This run uses the IHP SG13G2 PDK with a modified .lib file. The gates' delay, capacitance and power values were changed, so the results differ from those of the original IHP SG13G2. The other PDK files (.lef, .gds, wire RC) are unchanged.

File: config.mk
export PLATFORM = ihp-sg13g2
export DESIGN_NAME = kyber_uop_dispatch
export DESIGN_NICKNAME = d
export VERILOG_FILES = /design/src/rtl/kyber_uop_dispatch.sv
export SDC_FILE = /design/constraint.sdc
export NUM_CORES = 1
export LEC_CHECK = 0
export BUFFER_PORTS_ARGS = -buffer_cell sg13g2_buf_2
export CORE_UTILIZATION = 59
export DETAILED_ROUTE_END_ITERATION = 10
export HOLD_SLACK_MARGIN = 0.02
export LIB_FILES = /design/modified/sg13g2_stdcell_typ_1p20V_25C.lib
export PLACE_DENSITY = 0.87
export RECOVER_POWER = 25
export SYNTH_ARGS = -nofsm -noshare
export SYNTH_HDL_FRONTEND = slang
export SYNTH_SLANG_ARGS = --single-unit
export TNS_END_PERCENT = 10
File: constraint.sdc
create_clock -name clk -period 3.5 [get_ports clk]
set_input_delay 0.875 -clock clk [delete_from_list [all_inputs] [get_ports clk]]
set_output_delay 0.875 -clock clk [all_outputs]
set_load 0.02 [all_outputs]
File: src/rtl/kyber_uop_dispatch.sv
// Micro-op dispatcher: accepts one command at a time, launches the mapped execution unit
// and returns a single cmd_done per accepted command, with sticky error reporting.
module kyber_uop_dispatch #(
    parameter logic [15:0] TIMEOUT_CYCLES = 16'd65535
) (
    input  logic       clk,
    input  logic       rst,
    input  logic [3:0] cmd_op,
    input  logic [4:0] cmd_slot_a,
    input  logic [4:0] cmd_slot_b,
    input  logic [3:0] cmd_param,
    input  logic       cmd_start,
    output logic       cmd_done,
    output logic       busy,
    output logic [5:0] unit_start,
    input  logic [5:0] unit_done,
    output logic [3:0] unit_op,
    output logic [4:0] unit_slot_a,
    output logic [4:0] unit_slot_b,
    output logic [3:0] unit_param,
    output logic       err_illegal,
    output logic       err_timeout,
    output logic       err_overrun,
    input  logic       err_clr
);

    typedef enum logic [1:0] {StIdle, StWait, StResp} state_t;

    state_t      state_q, state_d;
    logic [15:0] cnt_q, cnt_d, cnt_inc;
    logic [5:0]  sel_q, sel_d;
    logic [5:0]  start_q, start_d;
    logic        done_q, done_d;
    logic [3:0]  op_q, op_d;
    logic [4:0]  slot_a_q, slot_a_d;
    logic [4:0]  slot_b_q, slot_b_d;
    logic [3:0]  param_q, param_d;
    logic        ill_q, ill_d;
    logic        tmo_q, tmo_d;
    logic        ovr_q, ovr_d;
    logic        ill_set, tmo_set, ovr_set;
    logic [5:0]  dec_onehot;
    logic        dec_illegal;
    logic        done_hit;

    always_comb begin
        dec_onehot  = 6'b000000;
        dec_illegal = 1'b0;
        case (cmd_op)
            4'd1, 4'd2, 4'd4, 4'd5, 4'd6: dec_onehot = 6'b000001;
            4'd3:                         dec_onehot = 6'b000010;
            4'd7:                         dec_onehot = 6'b000100;
            4'd8, 4'd9:                   dec_onehot = 6'b001000;
            4'd10, 4'd11:                 dec_onehot = 6'b010000;
            4'd12:                        dec_onehot = 6'b100000;
            4'd0:                         dec_onehot = 6'b000000;
            default:                      dec_illegal = 1'b1;
        endcase
    end

    // Only the launched unit's done bit can complete the command.
    assign done_hit = |(unit_done & sel_q);
    assign cnt_inc  = cnt_q + 16'd1;

    always_comb begin
        state_d  = state_q;
        cnt_d    = cnt_q;
        sel_d    = sel_q;
        start_d  = 6'b000000;
        done_d   = 1'b0;
        op_d     = op_q;
        slot_a_d = slot_a_q;
        slot_b_d = slot_b_q;
        param_d  = param_q;
        ill_set  = 1'b0;
        tmo_set  = 1'b0;
        ovr_set  = 1'b0;
        unique case (state_q)
            StIdle: begin
                if (cmd_start) begin
                    op_d     = cmd_op;
                    slot_a_d = cmd_slot_a;
                    slot_b_d = cmd_slot_b;
                    param_d  = cmd_param;
                    if (dec_onehot != 6'b000000) begin
                        start_d = dec_onehot;
                        sel_d   = dec_onehot;
                        cnt_d   = 16'd0;
                        state_d = StWait;
                    end else begin
                        ill_set = dec_illegal;
                        state_d = StResp;
                    end
                end
            end
            StWait: begin
                ovr_set = cmd_start;
                // Completion returns straight to idle with a registered cmd_done, so the
                // pulse lands one cycle after unit_done and busy is already low with it.
                if (done_hit) begin
                    done_d  = 1'b1;
                    state_d = StIdle;
                end else if ((TIMEOUT_CYCLES != 16'd0) && (cnt_inc == TIMEOUT_CYCLES)) begin
                    tmo_set = 1'b1;
                    done_d  = 1'b1;
                    state_d = StIdle;
                end else begin
                    cnt_d = cnt_inc;
                end
            end
            StResp: begin
                ovr_set = cmd_start;
                done_d  = 1'b1;
                state_d = StIdle;
            end
            default: state_d = StIdle;
        endcase

        // A set event in the same cycle beats err_clr.
        ill_d = ill_set | (ill_q & ~err_clr);
        tmo_d = tmo_set | (tmo_q & ~err_clr);
        ovr_d = ovr_set | (ovr_q & ~err_clr);
    end

    always_ff @(posedge clk or posedge rst) begin
        if (rst) begin
            state_q  <= StIdle;
            cnt_q    <= 16'd0;
            sel_q    <= 6'b000000;
            start_q  <= 6'b000000;
            done_q   <= 1'b0;
            op_q     <= 4'd0;
            slot_a_q <= 5'd0;
            slot_b_q <= 5'd0;
            param_q  <= 4'd0;
            ill_q    <= 1'b0;
            tmo_q    <= 1'b0;
            ovr_q    <= 1'b0;
        end else begin
            state_q  <= state_d;
            cnt_q    <= cnt_d;
            sel_q    <= sel_d;
            start_q  <= start_d;
            done_q   <= done_d;
            op_q     <= op_d;
            slot_a_q <= slot_a_d;
            slot_b_q <= slot_b_d;
            param_q  <= param_d;
            ill_q    <= ill_d;
            tmo_q    <= tmo_d;
            ovr_q    <= ovr_d;
        end
    end

    assign busy        = (state_q != StIdle);
    assign cmd_done    = done_q;
    assign unit_start  = start_q;
    assign unit_op     = op_q;
    assign unit_slot_a = slot_a_q;
    assign unit_slot_b = slot_b_q;
    assign unit_param  = param_q;
    assign err_illegal = ill_q;
    assign err_timeout = tmo_q;
    assign err_overrun = ovr_q;

endmodule

File: ihp-sg13g2_excerpts/config.mk
# Some lines of ihp-sg13g2/config.mk
# The design's config.mk overrides what is set with ?=.
export DONT_USE_CELLS += \
sg13g2_lgcp_1 \
sg13g2_sighold \
sg13g2_slgcp_1 \
sg13g2_dfrbp_2
export CORE_MARGIN ?= 17.5
export PLACE_DENSITY ?= 0.65
export MIN_ROUTING_LAYER    ?= Metal2
export MAX_ROUTING_LAYER    ?= Metal5
File: ihp-sg13g2_excerpts/tech.lef
# Some lines of ihp-sg13g2/lef/sg13g2_tech.lef
LAYER Metal1
  TYPE ROUTING ;
  DIRECTION HORIZONTAL ;
  PITCH 0.42 ;
  WIDTH 0.16 ;
END Metal1
LAYER Metal2
  TYPE ROUTING ;
  DIRECTION VERTICAL ;
  PITCH 0.48 ;
  WIDTH 0.20 ;
END Metal2
LAYER Metal3
  TYPE ROUTING ;
  DIRECTION HORIZONTAL ;
  PITCH 0.42 ;
  WIDTH 0.20 ;
END Metal3
LAYER Metal4
  TYPE ROUTING ;
  DIRECTION VERTICAL ;
  PITCH 0.48 ;
  WIDTH 0.20 ;
END Metal4
LAYER Metal5
  TYPE ROUTING ;
  DIRECTION HORIZONTAL ;
  PITCH 0.42 ;
  WIDTH 0.20 ;
END Metal5
# Some lines of ihp-sg13g2/lef/sg13g2_stdcell.lef
SITE CoreSite
  CLASS CORE ;
  SIZE 0.48 BY 3.78 ;
END CoreSite
File: ihp-sg13g2_excerpts/setRC.tcl
# Some lines of ihp-sg13g2/setRC.tcl
# Resistance in kohm and capacitance in pF, per um of wire. Final timing uses extracted values instead.
set_layer_rc -layer Metal2 -resistance 2.53519E-03 -capacitance 1.69121E-04
set_layer_rc -layer Metal3 -resistance 1.54329E-03 -capacitance 1.82832E-04
set_layer_rc -layer Metal4 -resistance 6.31424E-04 -capacitance 1.66454E-04
set_layer_rc -layer Metal5 -resistance 6.84051E-04 -capacitance 8.57431E-05
set_wire_rc -signal -resistance 2.07259E-03 -capacitance 1.73072E-04
set_wire_rc -clock -resistance 2.48603E-03 -capacitance 1.44812E-04
File: ihp-sg13g2_excerpts/modified/cells.lib
/* modified .lib: these are not the original PDK's values */
/* Excerpt of the modified library that the flow read. Cells: for some kinds of gate, the type with
   the most total area after synthesis of the first run. It also covers part of the worst setup path
   after layout of the first run. Delay tables are given for some arcs of that path, cut to the rows
   and columns near its slews and loads. Where several tables fit an arc's edges, the slowest sets
   its delay; tables that set no delay on this path are left out. Further tables are examples, with
   their first few index points only. Other cells, attributes and tables are omitted. */
/* /design/modified/sg13g2_stdcell_typ_1p20V_25C.lib (modified) */
library (sg13g2_stdcell_typ_1p20V_25C) {
  delay_model : table_lookup;
  capacitive_load_unit (1,pf);
  leakage_power_unit : "1pW";
  time_unit : "1ns";
  voltage_unit : "1V";
  nom_voltage : 1.2;
  power_lut_template (POWER_7x7ds1) {
    variable_1 : input_transition_time;
    variable_2 : total_output_net_capacitance;
  }
  lu_table_template (TIMING_DELAY_7x7ds1) {
    variable_1 : input_net_transition;
    variable_2 : total_output_net_capacitance;
  }
  power_lut_template (passive_POWER_7x1ds1) {
    variable_1 : input_transition_time;
  }
  cell (sg13g2_a21oi_1) {
    area : 9.072;
    cell_leakage_power : 60.6728;
    pin (Y) {
      direction : "output";
      function : "!((A1*A2)+B1)";
    }
    pin (A1) {
      direction : "input";
      capacitance : 0.00370712;
    }
    pin (A2) {
      direction : "input";
      capacitance : 0.00375087;
    }
    pin (B1) {
      direction : "input";
      capacitance : 0.0035403;
    }
  }
  cell (sg13g2_a21oi_2) {
    area : 14.5152;
    pin (Y) {
      direction : "output";
      function : "!((A1*A2)+B1)";
      timing () {
        related_pin : "A1";
        timing_sense : negative_unate;
        timing_type : combinational;
        cell_rise (TIMING_DELAY_7x7ds1) {
          index_1 ("0.0966, 0.174");
          index_2 ("0.001, 0.0468");
          values ( \
            "0.0753736, 0.2362", \
            "0.0898684, 0.266584" \
          );
        }
      }
    }
    pin (A1) {
      direction : "input";
      capacitance : 0.00715004;
    }
    pin (A2) {
      direction : "input";
      capacitance : 0.00747874;
    }
    pin (B1) {
      direction : "input";
      capacitance : 0.00693734;
    }
  }
  cell (sg13g2_and2_1) {
    area : 9.072;
    cell_leakage_power : 110.088;
    pin (X) {
      direction : "output";
      function : "(A*B)";
      timing () {
        related_pin : "B";
        timing_sense : positive_unate;
        timing_type : combinational;
        cell_rise (TIMING_DELAY_7x7ds1) {
          index_1 ("0.174, 0.3294");
          index_2 ("0.001, 0.0234");
          values ( \
            "0.148661, 0.234365", \
            "0.185449, 0.274208" \
          );
        }
      }
    }
    pin (A) {
      direction : "input";
      capacitance : 0.00213575;
    }
    pin (B) {
      direction : "input";
      capacitance : 0.00213034;
    }
  }
  cell (sg13g2_buf_1) {
    area : 7.2576;
    cell_leakage_power : 107.007;
    pin (X) {
      direction : "output";
      function : "A";
      timing () {
        related_pin : "A";
        timing_sense : positive_unate;
        timing_type : combinational;
        cell_rise (TIMING_DELAY_7x7ds1) {
          index_1 ("0.0186, 0.0966, 0.174, 0.3294, 0.6408");
          index_2 ("0.0234, 0.039, 0.0648");
          values ( \
            "0.156828, 0.216092, 0.313914", \
            "0.20295, 0.26231, 0.359978", \
            "0.232259, 0.291506, 0.389339", \
            "0.275677, 0.334813, 0.432204", \
            "0.338651, 0.397279, 0.494546" \
          );
        }
      }
    }
    pin (A) {
      direction : "input";
      capacitance : 0.00221812;
    }
  }
  cell (sg13g2_buf_2) {
    area : 9.072;
    pin (X) {
      direction : "output";
      function : "A";
      timing () {
        related_pin : "A";
        timing_sense : positive_unate;
        timing_type : combinational;
        cell_rise (TIMING_DELAY_7x7ds1) {
          index_1 ("0.0186, 0.0966");
          index_2 ("0.001, 0.0468");
          values ( \
            "0.0762529, 0.171635", \
            "0.127171, 0.224023" \
          );
        }
      }
    }
    pin (A) {
      direction : "input";
      capacitance : 0.00256687;
    }
  }
  cell (sg13g2_dfrbpq_1) {
    area : 48.9888;
    cell_leakage_power : 290.994;
    pin (Q) {
      direction : "output";
      function : "IQ";
      timing () {
        related_pin : "CLK";
        timing_sense : non_unate;
        timing_type : rising_edge;
        cell_rise (TIMING_DELAY_7x7ds1) {
          index_1 ("0.0186, 0.0966, 0.174");
          index_2 ("0.001, 0.0234, 0.039");
          values ( \
            "0.212584, 0.301316, 0.360226", \
            "0.263681, 0.353195, 0.412262", \
            "0.298591, 0.38794, 0.446993" \
          );
        }
      }
    }
    pin (CLK) {
      direction : "input";
      capacitance : 0.00271429;
      internal_power () {
        rise_power (passive_POWER_7x1ds1) {
          index_1 ("0.0186, 0.0966");
          values ( \
            "0.00850604, 0.00820859" \
          );
        }
      }
    }
    pin (D) {
      direction : "input";
      capacitance : 0.00139123;
    }
    pin (RESET_B) {
      direction : "input";
      capacitance : 0.00498493;
    }
    ff (IQ,IQN) {
      clear : "RESET_B'";
      clocked_on : "CLK";
      next_state : "D";
    }
  }
  cell (sg13g2_inv_1) {
    area : 5.4432;
    cell_leakage_power : 40.9521;
    pin (Y) {
      direction : "output";
      function : "!(A)";
      timing () {
        related_pin : "A";
        timing_sense : negative_unate;
        timing_type : combinational;
        cell_rise (TIMING_DELAY_7x7ds1) {
          index_1 ("0.0186, 0.0966, 0.174");
          index_2 ("0.001, 0.0234");
          values ( \
            "0.0306414, 0.126496", \
            "0.0593518, 0.189795", \
            "0.0736944, 0.239935" \
          );
        }
      }
    }
    pin (A) {
      direction : "input";
      capacitance : 0.00309685;
    }
  }
  cell (sg13g2_mux2_1) {
    area : 18.144;
    cell_leakage_power : 199.535;
    pin (X) {
      direction : "output";
      function : "(!S*A0)+(S*A1)";
      timing () {
        related_pin : "A0";
        timing_sense : positive_unate;
        timing_type : combinational;
        cell_rise (TIMING_DELAY_7x7ds1) {
          index_1 ("0.0186, 0.0966");
          index_2 ("0.001, 0.0234");
          values ( \
            "0.0762072, 0.144328", \
            "0.110464, 0.178905" \
          );
        }
      }
      internal_power () {
        related_pin : "S";
        rise_power (POWER_7x7ds1) {
          index_1 ("0.0186, 0.0966");
          index_2 ("0.001, 0.0234");
          values ( \
            "0.00653527, 0.00680931", \
            "0.00646951, 0.00672965" \
          );
        }
      }
    }
    pin (A0) {
      direction : "input";
      capacitance : 0.00278055;
    }
    pin (A1) {
      direction : "input";
      capacitance : 0.00288461;
    }
    pin (S) {
      direction : "input";
      capacitance : 0.00505031;
    }
  }
  cell (sg13g2_nand3_1) {
    area : 9.072;
    cell_leakage_power : 43.5924;
    pin (Y) {
      direction : "output";
      function : "!(A*B*C)";
      timing () {
        related_pin : "A";
        timing_sense : negative_unate;
        timing_type : combinational;
        cell_rise (TIMING_DELAY_7x7ds1) {
          index_1 ("0.0186, 0.0966, 0.174");
          index_2 ("0.001, 0.0234");
          values ( \
            "0.0407336, 0.142126", \
            "0.0783778, 0.210465", \
            "0.0970576, 0.264772" \
          );
        }
      }
    }
    pin (A) {
      direction : "input";
      capacitance : 0.00328294;
    }
    pin (B) {
      direction : "input";
      capacitance : 0.00343082;
    }
    pin (C) {
      direction : "input";
      capacitance : 0.00339625;
    }
  }
  cell (sg13g2_nor2_1) {
    area : 7.2576;
    cell_leakage_power : 45.6079;
    pin (Y) {
      direction : "output";
      function : "!(A+B)";
      timing () {
        related_pin : "A";
        timing_sense : negative_unate;
        timing_type : combinational;
        cell_rise (TIMING_DELAY_7x7ds1) {
          index_1 ("0.0186, 0.0966");
          index_2 ("0.001, 0.0234, 0.039");
          values ( \
            "0.0532738, 0.219605, 0.333624", \
            "0.0833255, 0.259131, 0.373534" \
          );
        }
      }
    }
    pin (A) {
      direction : "input";
      capacitance : 0.00349678;
    }
    pin (B) {
      direction : "input";
      capacitance : 0.00335692;
    }
  }
  cell (sg13g2_o21ai_1) {
    area : 9.072;
    cell_leakage_power : 108.91;
    pin (Y) {
      direction : "output";
      function : "!((A1+A2)*B1)";
      timing () {
        related_pin : "A1";
        timing_sense : negative_unate;
        timing_type : combinational;
        cell_fall (TIMING_DELAY_7x7ds1) {
          index_1 ("0.174, 0.3294");
          index_2 ("0.001, 0.0234");
          values ( \
            "0.13393, 0.307384", \
            "0.16609, 0.379278" \
          );
        }
      }
      timing () {
        related_pin : "B1";
        timing_sense : negative_unate;
        timing_type : combinational;
        when : "(!A1 * A2)";
        cell_rise (TIMING_DELAY_7x7ds1) {
          index_1 ("0.0966, 0.174");
          index_2 ("0.001, 0.0234, 0.039");
          values ( \
            "0.0744881, 0.219411, 0.299015", \
            "0.0931433, 0.27334, 0.359464" \
          );
        }
      }
      internal_power () {
        related_pin : "B1";
        rise_power (POWER_7x7ds1) {
          index_1 ("0.0186, 0.0966, 0.174");
          index_2 ("0.001, 0.0234, 0.039");
          values ( \
            "0.00212315, 0.002767, 0.00275744", \
            "0.00193088, 0.00247109, 0.00251995", \
            "0.00211677, 0.00228974, 0.00246069" \
          );
        }
      }
    }
    pin (A1) {
      direction : "input";
      capacitance : 0.00364127;
    }
    pin (A2) {
      direction : "input";
      capacitance : 0.00360785;
    }
    pin (B1) {
      direction : "input";
      capacitance : 0.0034664;
    }
  }
  cell (sg13g2_or4_1) {
    area : 14.5152;
    cell_leakage_power : 78.1887;
    pin (X) {
      direction : "output";
      function : "(A+B+C+D)";
      timing () {
        related_pin : "A";
        timing_sense : positive_unate;
        timing_type : combinational;
        cell_rise (TIMING_DELAY_7x7ds1) {
          index_1 ("0.0186, 0.0966");
          index_2 ("0.001, 0.0234");
          values ( \
            "0.10808, 0.219506", \
            "0.177008, 0.288189" \
          );
        }
      }
    }
    pin (A) {
      direction : "input";
      capacitance : 0.00307954;
    }
    pin (B) {
      direction : "input";
      capacitance : 0.00297161;
    }
    pin (C) {
      direction : "input";
      capacitance : 0.00293262;
    }
    pin (D) {
      direction : "input";
      capacitance : 0.00283493;
    }
  }
}
(results with the modified .lib)
Use of the excerpt's cells after synthesis of the first run
{"cell_type": "dfrbpq_1", "count": 52, "area_um2": 2547.4}
{"cell_type": "mux2_1", "count": 17, "area_um2": 308.4}
{"cell_type": "o21ai_1", "count": 30, "area_um2": 272.2}
{"cell_type": "nand3_1", "count": 16, "area_um2": 145.2}
{"cell_type": "a21oi_1", "count": 13, "area_um2": 117.9}
{"cell_type": "nor2_1", "count": 15, "area_um2": 108.9}
{"cell_type": "buf_1", "count": 13, "area_um2": 94.3}
{"cell_type": "and2_1", "count": 9, "area_um2": 81.6}
{"cell_type": "inv_1", "count": 13, "area_um2": 70.8}
{"cell_type": "or4_1", "count": 3, "area_um2": 43.5}
{"cell_type": "buf_2", "count": 2, "area_um2": 18.1}
{"cell_type": "a21oi_2", "count": 1, "area_um2": 14.5}
{"cell_type": "other types (13)", "count": 68, "area_um2": 669.2}
{"cell_type": "all cells", "count": 252, "area_um2": 4492.2}

Worst setup path after layout of the first run, arc by arc
Loads are pin plus wire capacitance. Wire resistance can move a delay away from a plain table lookup.
{"block": "layout_launch", "path_kind": "input-to-reg", "input_arrival_ns": 0.8750}
{"cell_type": "buf_2", "arc": "A->X", "edge_in_out": "rise->rise", "wire_delay_in_ns": 0.0000, "input_transition_ns": 0.0001, "fanout": 7, "load_cap_pF": 0.0285, "arc_delay_ns": 0.1211, "t_out_ns": 0.9962}
{"cell_type": "buf_1", "arc": "A->X", "edge_in_out": "rise->rise", "wire_delay_in_ns": 0.0002, "input_transition_ns": 0.0908, "fanout": 8, "load_cap_pF": 0.0332, "arc_delay_ns": 0.2367, "t_out_ns": 1.2331}
{"cell_type": "and2_1", "arc": "B->X", "edge_in_out": "rise->rise", "wire_delay_in_ns": 0.0003, "input_transition_ns": 0.1918, "fanout": 3, "load_cap_pF": 0.0146, "arc_delay_ns": 0.2049, "t_out_ns": 1.4383}
{"cell_type": "a21oi_1", "arc": "A2->Y", "edge_in_out": "rise->fall", "wire_delay_in_ns": 0.0001, "input_transition_ns": 0.0877, "fanout": 3, "load_cap_pF": 0.0177, "arc_delay_ns": 0.1628, "t_out_ns": 1.6011}
{"cell_type": "a21oi_2", "arc": "A1->Y", "edge_in_out": "fall->rise", "wire_delay_in_ns": 0.0002, "input_transition_ns": 0.1505, "fanout": 3, "load_cap_pF": 0.0153, "arc_delay_ns": 0.1390, "t_out_ns": 1.7404}
{"cell_type": "buf_1", "arc": "A->X", "edge_in_out": "rise->rise", "wire_delay_in_ns": 0.0001, "input_transition_ns": 0.1117, "fanout": 8, "load_cap_pF": 0.0359, "arc_delay_ns": 0.2561, "t_out_ns": 1.9966}
{"cell_type": "buf_1", "arc": "A->X", "edge_in_out": "rise->rise", "wire_delay_in_ns": 0.0002, "input_transition_ns": 0.2067, "fanout": 7, "load_cap_pF": 0.0375, "arc_delay_ns": 0.2946, "t_out_ns": 2.2913}
{"cell_type": "o21ai_1", "arc": "A1->Y", "edge_in_out": "rise->fall", "wire_delay_in_ns": 0.0004, "input_transition_ns": 0.2157, "fanout": 1, "load_cap_pF": 0.0040, "arc_delay_ns": 0.1673, "t_out_ns": 2.4591}
{"cell_type": "o21ai_1", "arc": "B1->Y", "edge_in_out": "fall->rise", "wire_delay_in_ns": 0.0000, "input_transition_ns": 0.0971, "fanout": 1, "load_cap_pF": 0.0019, "arc_delay_ns": 0.0803, "t_out_ns": 2.5394}
{"block": "layout_path_end", "arrival_time_ns": 2.5394, "required_ns": 3.6411, "slack_ns": 1.1017}

(results with the modified .lib)
==> PnR_summary.wiki, run 1 <==
{| class="wikitable"
! Metric !! Value
|-
| Status || finished, final reports clean
|-
| Final nets || 357
|-
| Leftover overflow at the end of global routing || 0
|-
| Total Power Consumption || ~1.6 mW
|-
| Proportion of power drawn by flip-flops and latches || between 50 and 60%
|-
| Total number of yosys warnings || 1
|-
| Post-CTS Setup Inserts || 0
|-
| Number of synthesized register bits || 52
|-
| Critical path endpoint category || flip-flop
|-
| Synth Cell Area || 0.00449 sq mm
|-
| Total routed wire length on the Metal2 layer || between 3000 and 4000 um
|-
| Internal power || 1.10 mW
|-
| Max Clock Freq || 417 MHz
|-
| Hold Crit Depth || 1
|-
| Distinct cell type count after synthesis || 25
|-
| Critical path data required time || about 3.6 ns
|-
| Cell repeated most along the worst path || sg13g2_buf_1
|-
| Unrepaired setup endpoints after global routing || false
|-
| Final period utilization || 68.5%
|-
| Core region area || 0.00722 sq mm
|-
| Layout cell share with drive strength beyond 1 || 20.2%
|-
| Clk Tree Root Cell || sg13g2_buf_4
|-
| Maximum fanout along the worst path || 8
|-
| First-pass GRT wire length || roughly 13000 um
|-
| Total wire length after detailed routing || 7940 um
|-
| Layout area overhead || 16.2%
|-
| Wire length on Metal3 || 3730 um
|-
| Leak || 96.7 nW
|-
| Number of cells on the worst reg-to-reg path || 5
|-
| Antenna Nets Post-Route || 0
|-
| Clock buffers created by TritonCTS || 9
|-
| Top FF cell, synth || sg13g2_dfrbpq_1
|-
| Clk slew on worst S/H paths || 0.06 ns
|-
| Switching power summed over all nets || 0.475 mW
|-
| Insertion delay to the later sink of the worst-skew pair || 0.33 ns
|-
| Placement row count || 22
|-
| HPWL after detailed placement || 6140 um
|-
| Resized Gates After CTS || 0
|-
| RD Place Congestion || between 0.4 and 0.5
|-
| Most used standard cells in the synthesized netlist || 52 x sg13g2_dfrbpq_1, 30 x sg13g2_o21ai_1, 17 x sg13g2_mux2_1, 17 x sg13g2_nand2_1, 16 x sg13g2_nand3_1
|-
| CTS hold repair buffers || 0
|-
| First drt pass iteration count || 4
|-
| Share of Yosys cell area claimed by the top area cell type || 56.7%
|-
| Count of clock tree sinks || 52
|-
| Initial core utilization || 62.2%
|-
| Setup violation total in the final timing report || 0
|-
| Combinational fraction of design power || 30.8%
|-
| Die Footprint || ~0.015 sq mm
|-
| Relative slew slack || 83.5%
|-
| Max-capacitance violation count || 0
|-
| Number of global-route vias before repair || 2141
|-
| CP max-delay cell || sg13g2_buf_1
|-
| Largest stage delay, worst path || just under 0.3 ns
|-
| Max H-tree Level || 3
|-
| Synthesized instance count || 252
|-
| Amount of wire on Metal4 after detailed routing || 272 um
|-
| Worst endpoint data arrival time || roughly 2.5 ns
|-
| Final critical-path required period || 2.40 ns
|-
| Number of placed I/O pins || 57
|-
| Switching part of the total || 30.1%
|-
| Worst-Margin Slew || 0.415 ns
|-
| Post-route clock skew || 0.0114 ns
|-
| Floorplan die width || 122 um
|-
| Cell types with the largest area share after synthesis || sg13g2_dfrbpq_1 57%, sg13g2_mux2_1 6.9%, sg13g2_o21ai_1 6.1%, sg13g2_nand3_1 3.2%, sg13g2_nand2_1 2.7%
|-
| Endpoints failing hold || 0
|-
| Path class of the lowest-slack min-delay path || flip-flop to flip-flop
|-
| Total inserted antenna cells || 0
|-
| Number of buffers on the longest clock path || 2
|-
| Part of the Yosys area used for sequential elements || 56.7%
|-
| Initial antenna violation count || 0
|-
| VDD IR max || ~1.8 mV
|-
| Avg WL per Cell || 24.0 um
|-
| Die height || 122 um
|-
| Most frequent cell after synthesis || sg13g2_dfrbpq_1
|-
| Share of power burned in the clock network || 14.9%
|-
| Post-Synthesis Net Count || 280
|-
| Tap cell instance count || 0
|-
| Drt drc || 0
|-
| Detailed-route via count || 2071
|-
| Largest net degree at the start of global routing || 9
|-
| Via/cell ratio || 6.26
|-
| Final Slew Violations || 0
|-
| Crit start category || primary input
|-
| IO Port Bufs || 56
|-
| Starting DRC count in detailed routing || 159
|-
| Setup TNS after final layout || 0 ns
|-
| Max Used Layer || Metal4
|-
| Pins over their fanout limit || 0
|-
| Aggregate global-route resource usage || 7.59%
|-
| Number of filler cells placed in the layout || 324
|-
| Crit-path cells || buf_2, buf_1, and2_1, a21oi_1, a21oi_2, buf_1, buf_1, o21ai_1, o21ai_1
|-
| Top cell type by total area after synthesis || sg13g2_dfrbpq_1
|-
| Clock tree from TritonCTS || done
|-
| Mean instance size in the synthesized netlist || 17.8 sq um
|-
| Power density over the cells || 302 mW/mm^2
|-
| Class of the most critical setup path || primary input to flip-flop
|}
-- logic make-up after synthesis --
family,after synthesis,share of synthesized area (%)
DFF,52,56.7
muxes,17,6.87
buffers and inverters,28,4.08
AOI/OAI and AO/OA,59,13.0
and+or+nand+nor,96,19.4
-- stage by stage --
stage                     instances  hold WS [ns]  worst slack, ns  area (sq um)  utilization, %
final                           331         0.406             1.10          5220            72.3
after global routing            331         0.427            0.976          5220            72.3
after CTS                       331         0.412             1.13          5220            72.3
after detailed placement        318         0.383            0.791          5070            70.2
after global placement          318         0.383            0.861          5070            70.2
after floorplan                 252         0.401            0.930          4490               -
-- routing by layer --
| layer | track usage (%) | vias up |
|---|---|---|
| Metal4 | 0 | 0 |
| Metal5 | 0 | - |
| Metal2 | 19.2 | 931 |
| Metal1 | - | 1087 |
| Metal3 | 12.0 | 53 |
-- registers in the layout, summed over array words and instances (netlist names) --
register and count:
err_overrun 1, cmd_done 1, unit_slot_b 5, unit_start 6, state_q 2, sel_q 6, err_timeout 1, unit_slot_a 5
cnt_q 16, unit_op 4, err_illegal 1, unit_param 4
-- worst max-delay path, delay by kind of cell --
kind / cells / cell delay [ns]
AOI/OAI and AO/OA: 4 / 0.55
buffers and inverters: 4 / 0.91
and+or+nand+nor: 1 / 0.20
-- layout by cell type, fill, tap and decap left out, types with 2 or more instances in the layout --
cell type        Yosys  routed
sg13g2_buf_2         2      56
sg13g2_dfrbpq_1     52      52
sg13g2_o21ai_1      30      30
sg13g2_buf_1        13      25
sg13g2_mux2_1       17      17
sg13g2_inv_1        13      17
sg13g2_nand2_1      17      17
sg13g2_nand3_1      16      16
sg13g2_nor2_1       15      15
sg13g2_a21oi_1      13      13
sg13g2_and2_1        9       9
sg13g2_buf_4         0       9
sg13g2_a22oi_1       8       8
sg13g2_nor3_1        8       8
sg13g2_nand4_1       7       7
sg13g2_nand2b_1      6       6
sg13g2_a21o_1        6       6
sg13g2_nor2b_1       4       4
sg13g2_nor4_1        4       4
sg13g2_and4_1        3       3
sg13g2_or4_1         3       3
sg13g2_or2_1         2       2
-- area by class of cell --
cell class                      count  area [sq um]  area share, %
Clock buffer                        9           131           2.50
Clock inverter                      4          21.8          0.417
Inverter                           13          70.8           1.36
Multi-Input combinational cell    172          1760           33.7
Sequential cell                    52          2550           48.8
Timing Repair Buffer               81           689           13.2
-- final timing paths --
path | from | to | slack (ns)
worst max-delay path | cmd_op[3] | cnt_q[8] | 1.10
worst min-delay path | unit_slot_a[1] | unit_slot_a[1] | 0.41
worst max register to register | cnt_q[6] | cnt_q[14] | 1.50
worst min register to register | unit_slot_a[1] | unit_slot_a[1] | 0.41
max in group asynchronous | rst | cnt_q[4] | 1.62
min in group asynchronous | rst | unit_param[1] | 1.02
-- power by group through the flow --
| stage | Clock [mW] | Combinational (mW) | Sequential [mW] |
|---|---|---|---|
| after floorplan | 0 | 0.237 | 0.923 |
| after global placement | 0 | 0.478 | 0.861 |
| after detailed placement | 0 | 0.484 | 0.867 |
| after CTS | 0.243 | 0.491 | 0.855 |
| after global routing | 0.261 | 0.535 | 0.868 |
| final | 0.235 | 0.486 | 0.855 |
(Power assumes the default switching activity.)
==> inputs of run 2 (changes only) <==
--- a/config.mk
+++ b/config.mk
@@ -6,11 +6,11 @@
 export NUM_CORES = 1
 export LEC_CHECK = 0
 export BUFFER_PORTS_ARGS = -buffer_cell sg13g2_buf_2
-export CORE_UTILIZATION = 59
+export CORE_UTILIZATION = 49
 export DETAILED_ROUTE_END_ITERATION = 10
 export HOLD_SLACK_MARGIN = 0.02
 export LIB_FILES = /design/modified/sg13g2_stdcell_typ_1p20V_25C.lib
-export PLACE_DENSITY = 0.87
+export PLACE_DENSITY = 0.77
 export RECOVER_POWER = 25
 export SYNTH_ARGS = -nofsm -noshare
 export SYNTH_HDL_FRONTEND = slang
==> constraint.sdc (replaced) <==
create_clock -name clk -period 2 [get_ports clk]
set_input_delay 0.5 -clock clk [delete_from_list [all_inputs] [get_ports clk]]
set_output_delay 0.5 -clock clk [all_outputs]
set_load 0.02 [all_outputs]
(results with the modified .lib)
==> run 2 against run 1 <==
Combinational power rose by 85%. Global-route usage fell by 0.77 points. Critical path depth fell by 3. Design area rose by 1.7%. Sequential power rose by 75%. Sequential cell count did not move. Critical path type is now flip-flop to flip-flop. Largest cell class unchanged.
==> PnR_summary.wiki, run 2 (synthesis gave the netlist of run 1 again) <==
{| class="wikitable"
! Metric !! Value
|-
| Largest net degree at the start of global routing || 9
|-
| Metal2 Track Usage GR || 17.2%
|-
| Metal4 Use GR || 0%
|-
| Total wire length after detailed routing || 8180 um
|-
| Count of clock tree sinks || 52
|-
| First drt pass iteration count || 4
|-
| Post-CTS Setup Inserts || 0
|-
| Via/cell ratio || 6.24
|-
| Grt Metal3 use || about 11%
|-
| Number of filler cells placed in the layout || 463
|-
| Initial antenna violation count || 0
|-
| Worst endpoint data arrival time || 1.97 ns
|-
| Avg WL per Cell || 24.3 um
|-
| Detailed-route via count || 2097
|-
| Clk Tree Root Cell || sg13g2_buf_4
|-
| Amount of wire on Metal4 after detailed routing || around 200 um
|-
| Post-route clock skew || roughly 0.012 ns
|-
| Maximum fanout along the worst path || 7
|-
| Clock tree from TritonCTS || done
|-
| Wire length on Metal3 || 3770 um
|-
| Worst-Margin Slew || 0.366 ns
|-
| Floorplan die width || 131 um
|-
| Internal power || 1.97 mW
|-
| Register ranked first by flip-flop count || cnt_q
|-
| Status || finished, final reports clean
|-
| FF/Latch Area || approximately 0.0025 sq mm
|-
| Proportion of power drawn by flip-flops and latches || a little over half
|-
| Number of global-route vias before repair || roughly 2200
|-
| Critical path data required time || 2.16 ns
|-
| Setup violation total in the final timing report || 0
|-
| Switching part of the total || a little under a third
|-
| Crit. Startpoint || cnt_q[6]
|-
| HPWL after detailed placement || 6350 um
|-
| Max FFs per register || 16
|-
| Pins over their fanout limit || 0
|-
| Antenna Nets Post-Route || 0
|-
| Layout cell share with drive strength beyond 1 || 21.1%
|-
| Max H-tree Level || 3
|-
| Post-route insts no fill || 336
|-
| Core region area || 0.00862 sq mm
|-
| Switching power summed over all nets || 0.858 mW
|-
| Clk slew on worst S/H paths || ~0.07 ns
|-
| Final critical-path required period || 1.81 ns
|-
| Global routing's busiest layer || Metal2
|-
| Total area of multi-input combinational cells || 0.00176 sq mm
|-
| Die height || 131 um
|-
| Insertion delay to the later sink of the worst-skew pair || 0.34 ns
|-
| Most common cell after layout, fill and taps aside || sg13g2_buf_2
|-
| Critical path endpoint category || flip-flop
|-
| Hold_sp || cmd_slot_a[3]
|-
| Total inserted antenna cells || 0
|-
| RD Place Congestion || 0.539
|-
| Crit start category || flip-flop
|-
| Combinational fraction of design power || 31.9%
|-
| Setup TNS after final layout || 0 ns
|-
| Path class of the lowest-slack min-delay path || primary input to flip-flop
|-
| Layout area overhead || 18.2%
|-
| Total routed wire length on the Metal2 layer || 4210 um
|-
| Max Clock Freq || 552 MHz
|-
| Number of placed I/O pins || 57
|-
| Commonest non-fill, non-tap cells in the layout || 57 x sg13g2_buf_2, 52 x sg13g2_dfrbpq_1, 30 x sg13g2_o21ai_1
|-
| Final Slew Violations || 0
|-
| Final nets || 362
|-
| Starting DRC count in detailed routing || 104
|-
| Post-route core utilization || between 60% and 70%
|-
| Number of buffers on the longest clock path || 2
|-
| Endpoints failing hold || 0
|-
| Resized Gates After CTS || 0
|-
| IO Port Bufs || 56
|-
| Drt drc || 0
|-
| Clock buffers created by TritonCTS || 9
|-
| Relative slew slack || 85.4%
|-
| Instance area after placement || 0.00516 sq mm
|-
| Die Footprint || 0.0171 sq mm
|-
| Critical R2R Launch || cnt_q[6]
|-
| First-pass GRT wire length || 13600 um
|-
| Initial core utilization || 52.1%
|-
| Placement row count || 24
|-
| Unrepaired setup endpoints after global routing || false
|-
| Max-capacitance violation count || 0
|-
| Leak || 142 nW
|-
| Leftover overflow at the end of global routing || 0
|-
| Class of the most critical setup path || flip-flop to flip-flop
|-
| CTS hold repair buffers || 0
|-
| Tap cell instance count || 0
|-
| Min Hold Slack || 0.390 ns
|-
| Aggregate global-route resource usage || 6.83%
|-
| Power density over the cells || about 530 mW/mm^2
|-
| Number of cells in the design after placement || roughly 320
|-
| Final period utilization || roughly nine tenths
|-
| Post-route standard cell area excluding fillers || 0.00531 sq mm
|-
| Share of power burned in the clock network || 15.1%
|-
| VDD IR max || approximately 3.2 mV
|}
-- run 2: power by group through the flow --
stage	clock network, mW	registers, mW	logic (mW)
finish	0.427	1.50	0.901
global route	0.477	1.52	0.987
CTS	0.439	1.50	0.911
detailed placement	0	1.52	0.905
global placement	0	1.51	0.888
floorplan	0	1.61	0.415
-- run 2: cell type report --
cell class                 count  area share, %
clock buffer                   9           2.46
inverter                      13           1.33
clock inverter                 4          0.410
multi-input combinational    172           33.2
timing repair buffer          86           14.6
sequential                    52           48.0
-- run 2: path summary, 6_finish.rpt --
kind	slack (ns)	cells after the start	end
worst max-delay path	0.19	6	cnt_q[14]
worst min-delay path	0.39	2	unit_slot_a[3]
worst max register to register	0.19	6	cnt_q[14]
worst min register to register	0.41	1	unit_slot_a[3]
max in group asynchronous	0.76	4	cnt_q[14]
min in group asynchronous	0.74	3	cnt_q[0]
-- run 2: through the flow --
stage	power [mW]	setup WS, ns
2_1_floorplan	2.03	0.0737
3_3_place_gp	2.40	0.0563
3_5_place_dp	2.42	0.0315
4_1_cts	2.85	0.201
5_1_grt	2.98	0.00214
6_report	2.83	0.188
-- run 2: per-layer routing --
metal / vias up / part of all wire [%]
Metal5: - / 0
Metal4: 0 / 2.5
Metal3: 43 / 46
Metal2: 959 / 51
Metal1: 1095 / -
-- run 2: worst max-delay path: stages, from the launching register on --
cell	delay (ns)
sg13g2_dfrbpq_1	0.34
sg13g2_nand3_1	0.25
sg13g2_nor2_2	0.23
sg13g2_nand3_1	0.17
sg13g2_buf_1	0.22
sg13g2_or4_1	0.34
sg13g2_nand3_1	0.09
==> inputs of run 3 (changes only) <==
--- a/config.mk
+++ b/config.mk
@@ -6,11 +6,12 @@
 export NUM_CORES = 1
 export LEC_CHECK = 0
 export BUFFER_PORTS_ARGS = -buffer_cell sg13g2_buf_2
-export CORE_UTILIZATION = 49
+export CORE_UTILIZATION = 56
+export CTS_BUF_LIST = sg13g2_buf_2
 export DETAILED_ROUTE_END_ITERATION = 10
 export HOLD_SLACK_MARGIN = 0.02
 export LIB_FILES = /design/modified/sg13g2_stdcell_typ_1p20V_25C.lib
-export PLACE_DENSITY = 0.77
+export PLACE_DENSITY = 0.83
 export RECOVER_POWER = 25
 export SYNTH_ARGS = -nofsm -noshare
 export SYNTH_HDL_FRONTEND = slang
==> constraint.sdc (replaced) <==
create_clock -name clk -period 1.7 [get_ports clk]
set_input_delay 0.425 -clock clk [delete_from_list [all_inputs] [get_ports clk]]
set_output_delay 0.425 -clock clk [all_outputs]
set_load 0.02 [all_outputs]
(results with the modified .lib)
==> run 3 against run 2 <==
The flow now finishes with violations (negative setup slack). Die area fell by 9.2%. Design area is 2.7% higher. Maximum frequency up 6.6%. Global-route usage up 0.92 points.
==> PnR_summary.wiki, run 3 (synthesis gave the netlist of run 1 again) <==
{| class="wikitable"
! Metric !! Value
|-
| Clock buffers created by TritonCTS || 9
|-
| Total Power Consumption || 3.25 mW
|-
| Final Slew Violations || 0
|-
| Register ranked first by flip-flop count || cnt_q
|-
| Tap cell instance count || 0
|-
| Violated checks || negative setup slack
|-
| Final setup slack of the worst path || -0.000383 ns
|-
| VDD IR max || between 5 and 6 mV
|-
| Switching part of the total || 31.2%
|-
| Final nets || 386
|-
| First-pass GRT wire length || approximately 14000 um
|-
| RD Place Congestion || 0.493
|-
| Min Hold Slack || approximately 0.28 ns
|-
| Leak || 109 nW
|-
| Power density over the cells || 596 mW/mm^2
|-
| Commonest non-fill, non-tap cells in the layout || 72 x sg13g2_buf_2, 46 x sg13g2_dfrbpq_1, 44 x sg13g2_buf_1
|-
| Number of placed I/O pins || 57
|-
| Share of power burned in the clock network || a little under an eighth
|-
| Unrepaired setup endpoints after global routing || true
|-
| Max Clock Freq || 588 MHz
|-
| Number of global-route vias before repair || 2250
|-
| Floorplan die width || between 100 and 150 um
|-
| Endpoints failing hold || 0
|-
| Switching power summed over all nets || 1.01 mW
|-
| Die height || 125 um
|-
| Number of buffers on the longest clock path || 2
|-
| HPWL after detailed placement || ~6700 um
|-
| Path class of the lowest-slack min-delay path || primary input to flip-flop
|-
| Layout cell share with drive strength beyond 1 || 23.6%
|-
| Setup violation total in the final timing report || 1
|-
| Instance area after placement || roughly 0.0053 sq mm
|-
| Final period utilization || 100%
|-
| Clk Tree Root Cell || sg13g2_buf_2
|-
| Drt drc || 0
|-
| Starting DRC count in detailed routing || 125
|-
| Avg WL per Cell || 23.6 um
|-
| Pins over their fanout limit || 0
|-
| Post-route clock skew || 0.0208 ns
|-
| Antenna Nets Post-Route || 0
|-
| Internal power || about 2.2 mW
|-
| Final critical-path required period || approximately 1.7 ns
|-
| Clk slew on worst S/H paths || 0.11 ns
|-
| Initial antenna violation count || 0
|-
| Detailed-route via count || 2162
|-
| Status || finished, violations left
|-
| Via/cell ratio || 6.01
|-
| CTS hold repair buffers || 0
|-
| Max H-tree Level || 3
|-
| Worst endpoint data arrival time || roughly 1.9 ns
|-
| Count of clock tree sinks || 52
|-
| IO Port Bufs || 56
|-
| Relative slew slack || 82.6%
|-
| Critical path endpoint category || flip-flop
|-
| Class of the most critical setup path || flip-flop to flip-flop
|-
| Layout area overhead || 21.3%
|-
| Total wire length after detailed routing || 8510 um
|-
| Total inserted antenna cells || 0
|-
| Maximum fanout along the worst path || 7
|-
| Critical path data required time || between 1.5 and 2 ns
|-
| Max-capacitance violation count || 0
|-
| Combinational fraction of design power || 34.5%
|-
| Crit start category || flip-flop
|-
| Max FFs per register || 16
|-
| Die Footprint || about 0.016 sq mm
|-
| Clock tree from TritonCTS || done
|-
| Worst-Margin Slew || 0.435 ns
|-
| Aggregate global-route resource usage || 7.75%
|-
| Placement row count || 23
|-
| Most common cell after layout, fill and taps aside || sg13g2_buf_2
|-
| First drt pass iteration count || 4
|-
| Number of filler cells placed in the layout || 368
|-
| Proportion of power drawn by flip-flops and latches || 53.9%
|-
| Core region area || 0.00776 sq mm
|-
| Leftover overflow at the end of global routing || 0
|-
| Insertion delay to the later sink of the worst-skew pair || 0.37 ns
|-
| Initial core utilization || 57.9%
|-
| Largest net degree at the start of global routing || 9
|-
| Post-route standard cell area excluding fillers || 0.00545 sq mm
|}
-- run 3: cell count changes in the layout (fill, tap and decap cells not counted) --
cell / previous run / this run
sg13g2_nor4_1: 4 / 3
sg13g2_buf_1: 26 / 44
sg13g2_dfrbpq_1: 52 / 46
sg13g2_dfrbpq_2: 0 / 6
sg13g2_buf_8: 3 / 1
sg13g2_nor4_2: 0 / 1
sg13g2_buf_4: 9 / 2
sg13g2_buf_2: 57 / 72
sg13g2_and4_2: 0 / 1
sg13g2_and4_1: 3 / 2
-- run 3: worst max-delay path, stage by stage, from the launching register on --
cell             delay [ns]
sg13g2_dfrbpq_2        0.31
sg13g2_a22oi_1         0.16
sg13g2_and4_2          0.30
sg13g2_nand3_1         0.18
sg13g2_buf_4           0.19
sg13g2_or4_1           0.30
sg13g2_nand3_1         0.09
-- run 3: layout make-up --
class	instances	area, sq um	area share, %
Sequential cell	52	2560	46.9
Clock buffer	9	81.6	1.50
Clock inverter	4	21.8	0.399
Inverter	13	70.8	1.30
Timing Repair Buffer	110	943	17.3
Multi-Input combinational cell	172	1770	32.6
-- run 3: repair_timing --
action / CTS / global route
endpoints found under the setup margin: 3 / 15
gates cloned: 0 / 0
pin swaps: 0 / 8
setup buffers: 0 / 2
gates resized for setup: 1 / 8
-- run 3: path summary, 6_finish.rpt --
kind / startpoint / endpoint / slack [ns] / cells past startpoint
max reg2reg: sel_q[0] / cnt_q[13] / -0.0004 / 6
max: sel_q[0] / cnt_q[13] / -0.0004 / 6
max in group asynchronous: rst / cnt_q[13] / 0.45 / 4
min in group asynchronous: rst / cnt_q[2] / 0.51 / 2
min: cmd_slot_a[3] / unit_slot_a[3] / 0.28 / 2
min reg2reg: unit_slot_b[4] / unit_slot_b[4] / 0.42 / 1
-- run 3: metal layers --
metal / track usage (%) / vias up / routed length (um)
Metal5: 0 / - / 0
Metal1: - / 1143 / -
Metal3: 11.5 / 49 / 3650
Metal4: 0.0307 / 0 / 235
Metal2: 20.6 / 970 / 4620
-- run 3: power by group through the flow --
stage	combinational [mW]	clock [mW]	sequential, mW
floorplan	0.488	0	1.90
global placement	1.08	0	1.77
finish	1.12	0.376	1.75
detailed placement	1.11	0	1.78
CTS	1.12	0.384	1.74
global route	1.23	0.426	1.77
-- run 3: through the flow --
step	std cells	util [%]	TNS, ns	setup WS [ns]
2_1_floorplan	252	-	-0.698	-0.151
3_3_place_gp	345	68.7	-1.01	-0.178
3_5_place_dp	345	68.7	-1.34	-0.194
4_1_cts	358	70.0	0	0.00329
5_1_grt	360	70.2	-0.250	-0.0826
6_report	360	70.2	-0.000383	-0.000383
